**src/rtl/byte_striping_pkg.sv**
```systemverilog
// Shared definitions for the two-lane striper and the matching unstriping stage.
package byte_striping_pkg;

  localparam int          BS_DATA_W   = 32;
  localparam logic [31:0] BS_PAD_WORD = 32'h0000_00BC;

  // EVEN: next word goes to lane 0. ODD: lane 0 written, next word goes to lane 1.
  typedef enum logic {
    EVEN = 1'b0,
    ODD  = 1'b1
  } bs_state_e;

endpackage

```
**src/rtl/byte_striping_if.sv**
```systemverilog
// Input word stream plus the two striped output lanes.
interface byte_striping_if #(
  parameter int DATA_W = byte_striping_pkg::BS_DATA_W
);

  logic              valid_in;
  logic [DATA_W-1:0] data_in;
  logic [DATA_W-1:0] lane_0;
  logic              valid_0;
  logic [DATA_W-1:0] lane_1;
  logic              valid_1;
  logic              pad_out;

  // Source side: drives words, observes lanes.
  modport master (
    output valid_in, data_in,
    input  lane_0, valid_0, lane_1, valid_1, pad_out
  );

  // Striper side.
  modport slave (
    input  valid_in, data_in,
    output lane_0, valid_0, lane_1, valid_1, pad_out
  );

endinterface

```
**src/rtl/byte_striping.sv**
```systemverilog
// Alternates valid input words between lane 0 and lane 1; pads lane 1 after an
// idle timeout so a half-filled pair never lingers.
module byte_striping
  import byte_striping_pkg::*;
#(
  parameter int                DATA_W   = BS_DATA_W,
  parameter int                TIMEOUT  = 4,
  parameter logic [DATA_W-1:0] PAD_WORD = DATA_W'(BS_PAD_WORD)
) (
  input  logic            clk_2f,
  input  logic            reset_L,
  byte_striping_if.slave  bus
);

  // Width 1 when padding is disabled keeps the counter legal; it just saturates.
  localparam int               CNT_W  = (TIMEOUT > 0) ? $clog2(TIMEOUT + 1) : 1;
  localparam logic [CNT_W-1:0] CNT_MAX = '1;
  localparam logic [CNT_W-1:0] CNT_TO  = CNT_W'(TIMEOUT);
  localparam bit               PAD_EN  = (TIMEOUT != 0);

  bs_state_e         state_q, state_d;
  logic [CNT_W-1:0]  cnt_q, cnt_d, cnt_inc;
  logic [DATA_W-1:0] lane_0_q, lane_0_d, lane_1_q, lane_1_d;
  logic              valid_0_q, valid_0_d, valid_1_q, valid_1_d;
  logic              pad_q, pad_d;

  assign bus.lane_0  = lane_0_q;
  assign bus.valid_0 = valid_0_q;
  assign bus.lane_1  = lane_1_q;
  assign bus.valid_1 = valid_1_q;
  assign bus.pad_out = pad_q;

  // Saturating idle count; only meaningful while waiting in ODD.
  assign cnt_inc = (cnt_q == CNT_MAX) ? cnt_q : cnt_q + CNT_W'(1);

  // Next state and next registered outputs; every output defaults to idle.
  always_comb begin
    state_d   = state_q;
    cnt_d     = cnt_q;
    lane_0_d  = '0;
    valid_0_d = 1'b0;
    lane_1_d  = '0;
    valid_1_d = 1'b0;
    pad_d     = 1'b0;
    case (state_q)
      EVEN: begin
        cnt_d = '0;
        if (bus.valid_in) begin
          lane_0_d  = bus.data_in;
          valid_0_d = 1'b1;
          state_d   = ODD;
        end
      end
      ODD: begin
        if (bus.valid_in) begin
          // A real word wins over a timeout landing on the same edge.
          lane_1_d  = bus.data_in;
          valid_1_d = 1'b1;
          state_d   = EVEN;
          cnt_d     = '0;
        end else begin
          cnt_d = cnt_inc;
          if (PAD_EN && cnt_inc == CNT_TO) begin
            lane_1_d  = PAD_WORD;
            valid_1_d = 1'b1;
            pad_d     = 1'b1;
            state_d   = EVEN;
            cnt_d     = '0;
          end
        end
      end
      default: state_d = EVEN;
    endcase
  end

  // State, idle counter and registered lane outputs; reset drops any half pair.
  always_ff @(posedge clk_2f or negedge reset_L) begin
    if (!reset_L) begin
      state_q   <= EVEN;
      cnt_q     <= '0;
      lane_0_q  <= '0;
      valid_0_q <= 1'b0;
      lane_1_q  <= '0;
      valid_1_q <= 1'b0;
      pad_q     <= 1'b0;
    end else begin
      state_q   <= state_d;
      cnt_q     <= cnt_d;
      lane_0_q  <= lane_0_d;
      valid_0_q <= valid_0_d;
      lane_1_q  <= lane_1_d;
      valid_1_q <= valid_1_d;
      pad_q     <= pad_d;
    end
  end

endmodule

```
**src/flat_wrapper.sv**
```systemverilog
// flat-port wrapper written by rule: the top's interface ports become plain ports
module byte_striping_flat import byte_striping_pkg::*;
#(
  parameter int                DATA_W   = BS_DATA_W,
  parameter int                TIMEOUT  = 4,
  parameter logic [DATA_W-1:0] PAD_WORD = DATA_W'(BS_PAD_WORD)
)
  (clk_2f, reset_L, bus_valid_in, bus_data_in, bus_lane_0, bus_valid_0, bus_lane_1, bus_valid_1, bus_pad_out);
  byte_striping_if #(.DATA_W(DATA_W)) bus_i ();
  input  logic clk_2f;
  input  logic reset_L;
  input wire logic [$bits(bus_i.valid_in)-1:0] bus_valid_in;
  input wire logic [$bits(bus_i.data_in)-1:0] bus_data_in;
  output wire logic [$bits(bus_i.lane_0)-1:0] bus_lane_0;
  output wire logic [$bits(bus_i.valid_0)-1:0] bus_valid_0;
  output wire logic [$bits(bus_i.lane_1)-1:0] bus_lane_1;
  output wire logic [$bits(bus_i.valid_1)-1:0] bus_valid_1;
  output wire logic [$bits(bus_i.pad_out)-1:0] bus_pad_out;
  assign bus_i.valid_in = bus_valid_in;
  assign bus_i.data_in = bus_data_in;
  assign bus_lane_0 = bus_i.lane_0;
  assign bus_valid_0 = bus_i.valid_0;
  assign bus_lane_1 = bus_i.lane_1;
  assign bus_valid_1 = bus_i.valid_1;
  assign bus_pad_out = bus_i.pad_out;
  byte_striping #(.DATA_W(DATA_W), .TIMEOUT(TIMEOUT), .PAD_WORD(PAD_WORD)) u_core (.clk_2f(clk_2f), .reset_L(reset_L), .bus(bus_i));
endmodule
```
**config.mk**
```make
export PLATFORM = ihp-sg13g2
export DESIGN_NAME = byte_striping_flat
export DESIGN_NICKNAME = d
export VERILOG_FILES = /design/src/rtl/byte_striping_pkg.sv /design/src/rtl/byte_striping_if.sv /design/src/rtl/byte_striping.sv /design/src/flat_wrapper.sv
export SDC_FILE = /design/constraint.sdc
export NUM_CORES = 1
export LEC_CHECK = 0
export BUFFER_PORTS_ARGS = -buffer_cell sg13g2_buf_4
export CAP_MARGIN = 5
export CORE_MARGIN = 30
export CORE_UTILIZATION = 52
export CTS_CLUSTER_DIAMETER = 40
export DETAILED_ROUTE_END_ITERATION = 12
export GPL_TIMING_DRIVEN = 0
export PLACE_DENSITY = 0.95
export SETUP_SLACK_MARGIN = 0.5
export SLEW_MARGIN = 10
export SYNTH_ARGS = -nofsm -noshare
export SYNTH_HDL_FRONTEND = slang
export SYNTH_SLANG_ARGS = --single-unit
```
**constraint.sdc**
```tcl
create_clock -name clk_2f -period 2 [get_ports clk_2f]
set_input_delay 0.3 -clock clk_2f [delete_from_list [all_inputs] [get_ports clk_2f]]
set_output_delay 0.3 -clock clk_2f [all_outputs]
set_load 0.02 [all_outputs]
```
==> flow_summary_export.csv, run 1 <==
group,metric,value,unit
grt,antenna_found_initial,0,
die,tap_cells,0,
logic_synthesis,synth_ff_type,"dfrbpq_1",
drt,top_layer_used,"Metal4",
drt,wl_metal3,4.390,mm
clock_tree,postCtsResizedCells,0,
grt,gr-total-overflow,0,
clock_tree,cts_buffer_depth,2,
clock_tree,ctsHoldBuffers,0,
cells_and_area,fill_cells,280,
die,rows,24,
die,core,8274,um2
drt,wl_metal2,6.275,mm
min_path,min_path_type,"input port to register",
clock_tree,cts_tree,"built",
die,die_y,151.8,um
logic_synthesis,yosysTopAreaCellShare,0.7938,
timing,whs,115.8,ps
timing,period_needed,1188,ps
placement,port_buffers,101,
worst_setup_path,critPathMaxFanout,8,
cells_and_area,diodes,0,
run,timing.max_cap.violations,0,
cells_and_area,area_growth,46.34,%
worst_setup_path,end_kind,"register",
clock_tree,clk_pin_slew_worst_paths,30,ps
drt,num_vias,1600,
logic_synthesis,syn_inst,162,
die,initial_core_util,0.5296,
logic_synthesis,syn-num-nets,197,
pwr,leakagePower,188.8,nW
worst_setup_path,cp.required,2210,ps
timing,timing.fmax,841.7,MHz
logic_synthesis,synth_area_leaders,"dfrbpq_1 (79%), and2_1 (12%), buf_8 (2.7%)",
logic_synthesis,ys_ff_latch,71,
logic_synthesis,synth.avg_cell_area,27.05,um2
logic_synthesis,synth_common_cells,"dfrbpq_1 (71), and2_1 (59), a21oi_1 (7)",
worst_setup_path,start_kind,"register",
die,die_area,23040,um2
drt,drt_iter0_markers,78,
pwr,finalPower,3.377,mW
placement,hpwl,8.208,mm
drt,wl_per_cell,34.99,um
logic_synthesis,netlist-cell-type-count,14,
cells_and_area,instances_no_fill,306,
cells_and_area,nets,334,
timing,drv_fanout,1,
clock_tree,insertion_delay,330,ps
clock_tree,root_buffer,"buf_4",
pwr,p_per_area,526.6,nW/um2
placement,place_congestion,0.5608,
timing,slew_headroom,0.8991,
timing,fin_setup_tns,0,ps
cells_and_area,layout-drive-gt1-share,0.4216,
placement,dp.cells,280,
timing,finClkSkew,3.057,ps
timing,slew_viol_final,0,
grt,grt_pass1_vias,1722,
die,io_pins,102,
drt,metal4_length,40,um
clock_tree,numCtsBuffers,17,
logic_synthesis,yosysWarnings,1,
drt,ant_nets,0,
clock_tree,clock-sinks,71,
drt,routed_wl,10.71,mm
cells_and_area,regArea,3478,um2
cells_and_area,multi_input_area,758.4,um2
run_status,outcome,"complete, but fails checks",
drt,drtPass1Iterations,4,
logic_synthesis,synth.most_common_cell,"dfrbpq_1",
drt,drc_errors,0,
cells_and_area,fin_util,0.7750,
logic_synthesis,synth_top_cell_by_area,"dfrbpq_1",
timing,rsz0062_at_grt,"false",
timing,hold_viol_final,0,
clock_tree,cts_setup_buffers,0,
logic_synthesis,synthesis.area,4382,um2
worst_setup_path,cp.arrival,1400,ps
timing,tightest_slew,253.0,ps
timing,fin_crit_sh,0.5940,
grt,track_usage,0.06400,
clock_tree,htree_levels,4,
pwr,vdd_drop_max,8.620,mV
timing,finalSetupViolCount,0,
worst_setup_path,crit_type,"register to register",
grt,grt_max_degree,17,
drt,via_per_inst,5.229,
run_status,violations,"max-fanout violations",
logic_synthesis,ys_seq_area_frac,0.7938,
die,die_w,151.8,um
grt,grt_first_pass_wirelength,15.11,mm
## through the flow
step                      cell area, um2  setup slack [ps]
after floorplan                     4382              1218
after global placement              5848             986.1
after detailed placement            5971             696.4
after CTS                           6412             797.0
after global routing                6412             735.6
final                               6412             811.9
## critical path, stage by stage (launching register included)
cell,delay [ps]
dfrbpq_1,250
inv_4,70
nor2_2,80
buf_1,230
buf_8,140
buf_1,170
and2_1,130
## state kept, by name, indices dropped and copies added (netlist names)
register and count:
u_core.bus.lane_0 32, u_core.bus.pad_out 1, u_core.state_q 1, u_core.bus.valid_1 1
u_core.bus.valid_0 1, u_core.bus.lane_1 32, u_core.cnt_q 3
## layout by cell type (no fill, tap or decap)
| cell type | Yosys | final |
|---|---|---|
| buf_4 | 0 | 102 |
| dfrbpq_1 | 71 | 71 |
| and2_1 | 59 | 59 |
| buf_8 | 5 | 21 |
| buf_1 | 0 | 17 |
| inv_1 | 1 | 10 |
| a21oi_1 | 7 | 7 |
| nand2_1 | 6 | 6 |
| nand2b_1 | 3 | 3 |
| inv_4 | 2 | 2 |
| nor2_2 | 2 | 2 |
| nor2_1 | 2 | 2 |
| nand3b_1 | 1 | 1 |
| nand2b_2 | 1 | 1 |
| or2_1 | 1 | 1 |
| and4_2 | 1 | 1 |
## cell type report
class	instances	area share
buffer	5	0.01839
clock buffer	17	0.06112
clock inverter	9	0.007640
inverter	3	0.004244
multi-input combinational	83	0.1183
sequential	71	0.5424
timing repair buffer	118	0.2479
## worst paths after layout
| kind | from | end | slack, ps | depth (start not counted) |
|---|---|---|---|---|
| setup / recovery | u_core.state_q$_DFF_PN0_ | u_core.bus.lane_1[26]$_DFF_PN0_ | 810 | 6 |
| hold / removal | bus_data_in[31] | u_core.bus.lane_0[31]$_DFF_PN0_ | 120 | 2 |
| setup reg to reg | u_core.state_q$_DFF_PN0_ | u_core.bus.lane_1[26]$_DFF_PN0_ | 810 | 6 |
| hold reg to reg | u_core.cnt_q[2]$_DFF_PN0_ | u_core.cnt_q[2]$_DFF_PN0_ | 280 | 2 |
| max in group asynchronous | reset_L | u_core.bus.lane_0[1]$_DFF_PN0_ | 1150 | 4 |
| min in group asynchronous | reset_L | u_core.bus.lane_1[8]$_DFF_PN0_ | 300 | 2 |
## cells by family (layout without fill, tap and decap cells)
family	count (synthesis)	in the layout	share of synthesized area
buf+inv	8	152	0.03313
flops	71	71	0.7938
compound gates	7	7	0.01449
simple gates	76	76	0.1586
## where the power goes
part           internal, mW  switching, mW
combinational         0.166          0.156
sequential             2.03         0.0225
clock                 0.615          0.384
total                  2.81          0.562
## routing by layer
metal,vias up,track usage
Metal4,0,0
Metal1,849,-
Metal2,733,0.1734
Metal5,-,0
Metal3,18,0.09207
Note: power is estimated with default switching activity, not from simulation.
==> run 2, diff against run 1 <==
--- a/config.mk
+++ b/config.mk
@@ -8,11 +8,11 @@
 export BUFFER_PORTS_ARGS = -buffer_cell sg13g2_buf_4
 export CAP_MARGIN = 5
 export CORE_MARGIN = 30
-export CORE_UTILIZATION = 52
+export CORE_UTILIZATION = 43
 export CTS_CLUSTER_DIAMETER = 40
 export DETAILED_ROUTE_END_ITERATION = 12
 export GPL_TIMING_DRIVEN = 0
-export PLACE_DENSITY = 0.95
+export PLACE_DENSITY = 0.88
 export SETUP_SLACK_MARGIN = 0.5
 export SLEW_MARGIN = 10
 export SYNTH_ARGS = -nofsm -noshare
==> constraint.sdc (replaced) <==
create_clock -name clk_2f -period 1 [get_ports clk_2f]
set_input_delay 0.15 -clock clk_2f [delete_from_list [all_inputs] [get_ports clk_2f]]
set_output_delay 0.15 -clock clk_2f [all_outputs]
set_load 0.02 [all_outputs]
==> run 2 against run 1 <==
  * The run still ends with max-fanout violations unresolved
  * Sequential power up 100%
  * Worst hold slack worse by 110 ps
  * Global-route usage up 0.20 points
  * Fmax up 46%
  * Sequential cell count unchanged
  * Die area up 12%
  * Design area up 29%
  * Clock power up 110%
  * Power up 120%
  * Setup slack worse by 630 ps
  * Routed wire length up 31%
  * Critical endpoint is now u_core.bus.lane_1[15]$_DFF_PN0_
  * Largest cell class unchanged
==> flow_summary_export.csv, run 2 (same netlist as run 1, synthesis figures left out) <==
group,metric,value,unit
die,core,9859,um2
worst_setup_path,path_cells,"inv_4 -> nor2_2 -> buf_8 -> buf_16 -> buf_16 -> and2_1",
timing,finalSetupViolCount,0,
grt,gr-total-overflow,0,
pwr,power.share.sequential,0.567,
drt,routed_wl,14.07,mm
pwr,combPwrFrac,0.152,
cells_and_area,mostFrequentLayoutCells,"buf_8 (91), and2_1 (58), dfrbpq_2 (52)",
grt,track_usage,0.06603,
die,io_pins,102,
timing,rsz0062_at_grt,"true",
timing,whs,8.600,ps
pwr,leakagePower,232.8,nW
pwr,p_int,6.062,mW
worst_setup_path,worstRegToRegCells,6,
drt,wl_metal3,5.044,mm
grt,antenna_found_initial,0,
min_path,whs_path_depth,3,
die,initial_core_util,0.4444,
placement,hpwl,8.002,mm
timing,drv_fanout,1,
min_path,min_path_type,"input port to register",
clock_tree,clk_pin_slew_worst_paths,30,ps
timing,slew_viol_final,0,
cells_and_area,layout-drive-gt1-share,0.5922,
timing,timing.fmax,1227,MHz
grt,grt_pass1_vias,1992,
cells_and_area,fin_util,0.8382,
pwr,vdd_drop_max,14.39,mV
worst_setup_path,cpMaxStageDelayCell,"dfrbpq_2",
worst_setup_path,start_kind,"register",
cells_and_area,instances_no_fill,358,
worst_setup_path,end_kind,"register",
clock_tree,root_buffer,"buf_4",
clock_tree,clock-sinks,71,
drt,drc_errors,0,
drt,drtPass1Iterations,4,
pwr,clockPowerShare,0.281,
worst_setup_path,rrSetupSlack,190,ps
clock_tree,cts_tree,"built",
drt,num_vias,1956,
clock_tree,numCtsBuffers,17,
pwr,swShare,0.1795,
timing,tightest_slew,254.7,ps
die,die_w,160.9,um
run_status,outcome,"complete, but fails checks",
worst_setup_path,crit_type,"register to register",
timing,fin_crit_sh,0.8149,
placement,dp.cells,281,
drt,metal4_length,214,um
timing,hold_viol_final,0,
placement,port_buffers,101,
pwr,finalPower,7.389,mW
placement,place_congestion,0.5553,
die,die_area,25900,um2
timing,slew_headroom,0.8984,
drt,ant_nets,0,
clock_tree,insertion_delay,330,ps
timing,period_needed,814.9,ps
cells_and_area,final_common_cell,"buf_8",
worst_setup_path,cp.arrival,1020,ps
pwr,p_per_area,894.0,nW/um2
grt,grt_first_pass_wirelength,17.55,mm
timing,finClkSkew,6.227,ps
drt,wl_per_cell,39.30,um
die,rows,26,
die,tap_cells,0,
clock_tree,htree_levels,4,
pwr,p_switching,1.326,mW
run_status,violations,"max-fanout violations",
grt,grt_max_degree,17,
cells_and_area,nets,386,
worst_setup_path,critPathMaxFanout,8,
worst_setup_path,path_common_cell,"buf_16",
clock_tree,cts_buffer_depth,2,
die,die_y,160.9,um
drt,drt_iter0_markers,116,
worst_setup_path,cp.required,1200,ps
worst_setup_path,max_stage_delay,220,ps
drt,via_per_inst,5.464,
cells_and_area,area_growth,88.61,%
cells_and_area,diodes,0,
run,timing.max_cap.violations,0,
drt,wl_metal2,8.809,mm
run 2: cell count changes in the layout (fill, tap and decap cells not counted), sizes merged:
| cell | previous run | this run |
|---|---|---|
| buf | 140 | 159 |
| dlygate4sd3 | 0 | 33 |
run 2: worst max-delay path, delay by kind of cell (launching register included):
family        cells  cell delay (ps)
buf+inv           4              270
flops             1              220
simple gates      2              190
run 2: metal layers:
layer,part of all wire,global-route usage
Metal2,0.63,0.1886
Metal5,0,0
Metal3,0.36,0.08732
Metal4,0.015,0
run 2: power groups by stage:
stage	combinational, mW	sequential (mW)	clock [mW]
after detailed placement	0.642	4.15	0
after CTS	1.05	4.16	2.02
after global placement	0.606	4.14	0
after global routing	1.17	4.19	2.21
after floorplan	0.147	4.24	0
final	1.12	4.19	2.08
run 2: final cells by class:
cell class                      count  area (um2)
Buffer                              5       205.0
Clock buffer                       17       391.9
Clock inverter                      9       48.99
Fill cell                         262        1595
Inverter                            3       27.22
Multi-Input combinational cell     83       798.3
Sequential cell                    71        3573
Timing Repair Buffer              170        3221
run 2: final timing paths:
| path | start | endpoint |
|---|---|---|
| worst max-delay path | u_core.state_q$_DFF_PN0_ | u_core.bus.lane_1[15]$_DFF_PN0_ |
| worst min-delay path | bus_data_in[2] | u_core.bus.lane_1[2]$_DFF_PN0_ |
| worst max register to register | u_core.state_q$_DFF_PN0_ | u_core.bus.lane_1[15]$_DFF_PN0_ |
| worst min register to register | u_core.cnt_q[1]$_DFF_PN0_ | u_core.cnt_q[0]$_DFF_PN0_ |
| max in group asynchronous | reset_L | u_core.bus.valid_1$_DFF_PN0_ |
| min in group asynchronous | reset_L | u_core.bus.lane_1[24]$_DFF_PN0_ |
run 2: what timing repair did:
| action | CTS | global route |
|---|---|---|
| hold endpoints to repair | 61 | 5 |
| setup endpoints to repair | 176 | 164 |
| pin swaps | 6 | 3 |
| gates resized for setup | 130 | 44 |
| hold buffers | 31 | 2 |
| setup buffers | 14 | 4 |
run 2: metrics by stage:
stage,cell area [um2],TNS [ps],worst slack (ps)
floorplan,4384,0,314.1
global placement,5850,0,158.4
detailed placement,5980,-2128,-118.3
CTS,8060,0,226.2
global route,8265,0,167.0
finish,8265,0,185.1
==> run 3, diff against run 2 <==
--- a/config.mk
+++ b/config.mk
@@ -8,11 +8,11 @@
 export BUFFER_PORTS_ARGS = -buffer_cell sg13g2_buf_4
 export CAP_MARGIN = 5
 export CORE_MARGIN = 30
-export CORE_UTILIZATION = 43
+export CORE_UTILIZATION = 48
 export CTS_CLUSTER_DIAMETER = 40
 export DETAILED_ROUTE_END_ITERATION = 12
 export GPL_TIMING_DRIVEN = 0
-export PLACE_DENSITY = 0.88
+export PLACE_DENSITY = 0.93
 export SETUP_SLACK_MARGIN = 0.5
 export SLEW_MARGIN = 10
 export SYNTH_ARGS = -nofsm -noshare
==> constraint.sdc (replaced) <==
create_clock -name clk_2f -period 0.8 [get_ports clk_2f]
set_input_delay 0.12 -clock clk_2f [delete_from_list [all_inputs] [get_ports clk_2f]]
set_output_delay 0.12 -clock clk_2f [all_outputs]
set_load 0.02 [all_outputs]
==> run 3 against run 2 <==
  * Die area down 6.6%
  * Global-route usage rose by 0.62 points
  * Combinational power increased by 24%
  * Sequential cell count unchanged
  * Largest power group unchanged
  * First-iteration DRC count is 31% higher
  * Design area decreased by 2.7%
  * Critical path depth did not move
  * Clock skew down 2.9 ps
  * Sequential share of layout area increased by 1.5 points
  * Fmax is 1.2% higher
  * Non-clock buffer count shrank 29
  * Power is 26% higher
  * The run ends with negative hold slack, max-fanout violations, negative setup slack unresolved
==> flow_summary_export.csv, run 3 (same netlist as run 1, synthesis figures left out) <==
group,metric,value,unit
timing,rsz0062_at_grt,"true",
timing,hold_viol_final,64,
placement,hpwl,7.950,mm
clock_tree,clk_pin_slew_worst_paths,40,ps
timing,slew_headroom,0.9246,
timing,period_needed,805.0,ps
clock_tree,insertion_delay,330,ps
drt,drt_iter0_markers,152,
timing,tightest_slew,189.0,ps
drt,wl_metal2,8.657,mm
grt,grt_pass1_vias,1887,
worst_setup_path,cp.arrival,1020,ps
worst_setup_path,r2r_start,"u_core.state_q$_DFF_PN0_",
min_path,whs_path_depth,2,
worst_setup_path,start_kind,"register",
timing,fin_crit_sh,1.006,
grt,track_usage,0.07224,
clock_tree,htree_levels,4,
pwr,finalPower,9.333,mW
run,timing.max_cap.violations,0,
cells_and_area,final_common_cell,"buf_8",
min_path,min_path_type,"input port to register",
cells_and_area,mostFrequentLayoutCells,"buf_8 (96), dfrbpq_2 (65), and2_1 (58)",
grt,grt_max_degree,17,
worst_setup_path,worstRegToRegCells,6,
worst_setup_path,cp.required,1010,ps
cells_and_area,diodes,0,
min_path,min-delay-start,"bus_data_in[22]",
pwr,leakagePower,195.5,nW
clock_tree,cts_tree,"built",
drt,wl_metal3,5.202,mm
worst_setup_path,rrSetupSlack,-5,ps
pwr,vdd_drop_max,12.55,mV
cells_and_area,layout-drive-gt1-share,0.6976,
cells_and_area,nets,357,
worst_setup_path,rr_endpoint,"u_core.bus.lane_1[30]$_DFF_PN0_",
pwr,p_per_area,1161,nW/um2
clock_tree,cts_buffer_depth,2,
die,initial_core_util,0.4879,
drt,wl_per_cell,42.57,um
drt,routed_wl,14.22,mm
clock_tree,clock-sinks,71,
cells_and_area,fin_util,0.8952,
drt,via_per_inst,5.766,
die,die_area,24190,um2
timing,finalSetupViolCount,2,
timing,timing.fmax,1242,MHz
grt,gr-total-overflow,0,
worst_setup_path,end_kind,"register",
timing,fin_ws,-5.040,ps
die,io_pins,102,
placement,place_congestion,0.5536,
grt,antenna_found_initial,0,
run_status,outcome,"complete, but fails checks",
die,core,8981,um2
die,die_w,155.5,um
timing,fin_setup_tns,-7.453,ps
placement,dp.cells,282,
min_path,worstHoldEndpoint,"u_core.bus.lane_1[22]$_DFF_PN0_",
cells_and_area,instances_no_fill,334,
clock_tree,numCtsBuffers,17,
timing,whs,-62.27,ps
timing,slew_viol_final,0,
die,rows,25,
drt,num_vias,1926,
cells_and_area,area_growth,83.48,%
grt,grt_first_pass_wirelength,17.69,mm
worst_setup_path,critPathMaxFanout,8,
drt,metal4_length,359,um
clock_tree,root_buffer,"buf_4",
placement,port_buffers,101,
drt,ant_nets,0,
die,tap_cells,0,
drt,drc_errors,0,
timing,finClkSkew,3.306,ps
drt,drtPass1Iterations,4,
timing,drv_fanout,1,
die,die_y,155.5,um
worst_setup_path,crit_type,"register to register",
run_status,violations,"negative hold slack, max-fanout violations, negative setup slack",
==> run 3: cell count changes in the layout (fill, tap and decap cells not counted), sizes merged <==
cell | before | now
buf | 159 | 168
dlygate4sd3 | 33 | 0
==> run 3: worst max-delay path by stage <==
stage / startpoint / end / slack, ps / cells after the start
4_1_cts: u_core.state_q$_DFF_PN0_ / u_core.bus.lane_1[29]$_DFF_PN0_ / 30 / 6
3_3_place_gp: bus_valid_in / u_core.bus.lane_1[28]$_DFF_PN0_ / -20 / 5
6_report: u_core.state_q$_DFF_PN0_ / u_core.bus.lane_1[30]$_DFF_PN0_ / -5 / 6
2_1_floorplan: u_core.state_q$_DFF_PN0_ / u_core.bus.lane_1[11]$_DFF_PN0_ / 110 / 4
5_1_grt: u_core.state_q$_DFF_PN0_ / u_core.bus.lane_1[15]$_DFF_PN0_ / -20 / 6
3_5_place_dp: reset_L / u_core.bus.lane_0[5]$_DFF_PN0_ / -340 / 5
==> run 3: critical path: stages, from the launching register on <==
cell and delay [ps]:
dfrbpq_2 220, inv_4 40, nor2_2 90, buf_8 100, buf_16 70, buf_16 60
and2_1 100
==> run 3: layout make-up <==
type,count,area [um2]
clock buffer,22,428.2
timing repair buffer,141,2928
multi-input combinational,83,805.6
buffer,5,205.0
fill,181,941.7
clock inverter,9,48.99
sequential,71,3596
inverter,3,27.22
==> run 3: layer usage <==
layer   track usage  part of all wire
Metal2       0.2068              0.61
Metal3      0.09303              0.37
Metal4     0.003016             0.025
Metal5            0                 0
==> run 3: where the power goes <==
part	internal (mW)	switching [mW]
clock network	1.61	1.09
logic	0.882	0.506
registers	5.15	0.103
==> run 3: per-stage QoR <==
stage | area (um2) | setup WS, ps
floorplan | 4469 | 114.1
global placement | 5935 | -21.16
detailed placement | 6073 | -343.5
CTS | 7860 | 34.31
global route | 8040 | -21.95
finish | 8040 | -5.040
==> run 3: repair_timing <==
item / in CTS / in global routing
pin swaps: 7 / 5
resized for setup: 141 / 28
setup buffers: 12 / 9
endpoints found under the setup margin: 202 / 154
endpoints found under the hold margin: 64 / 64
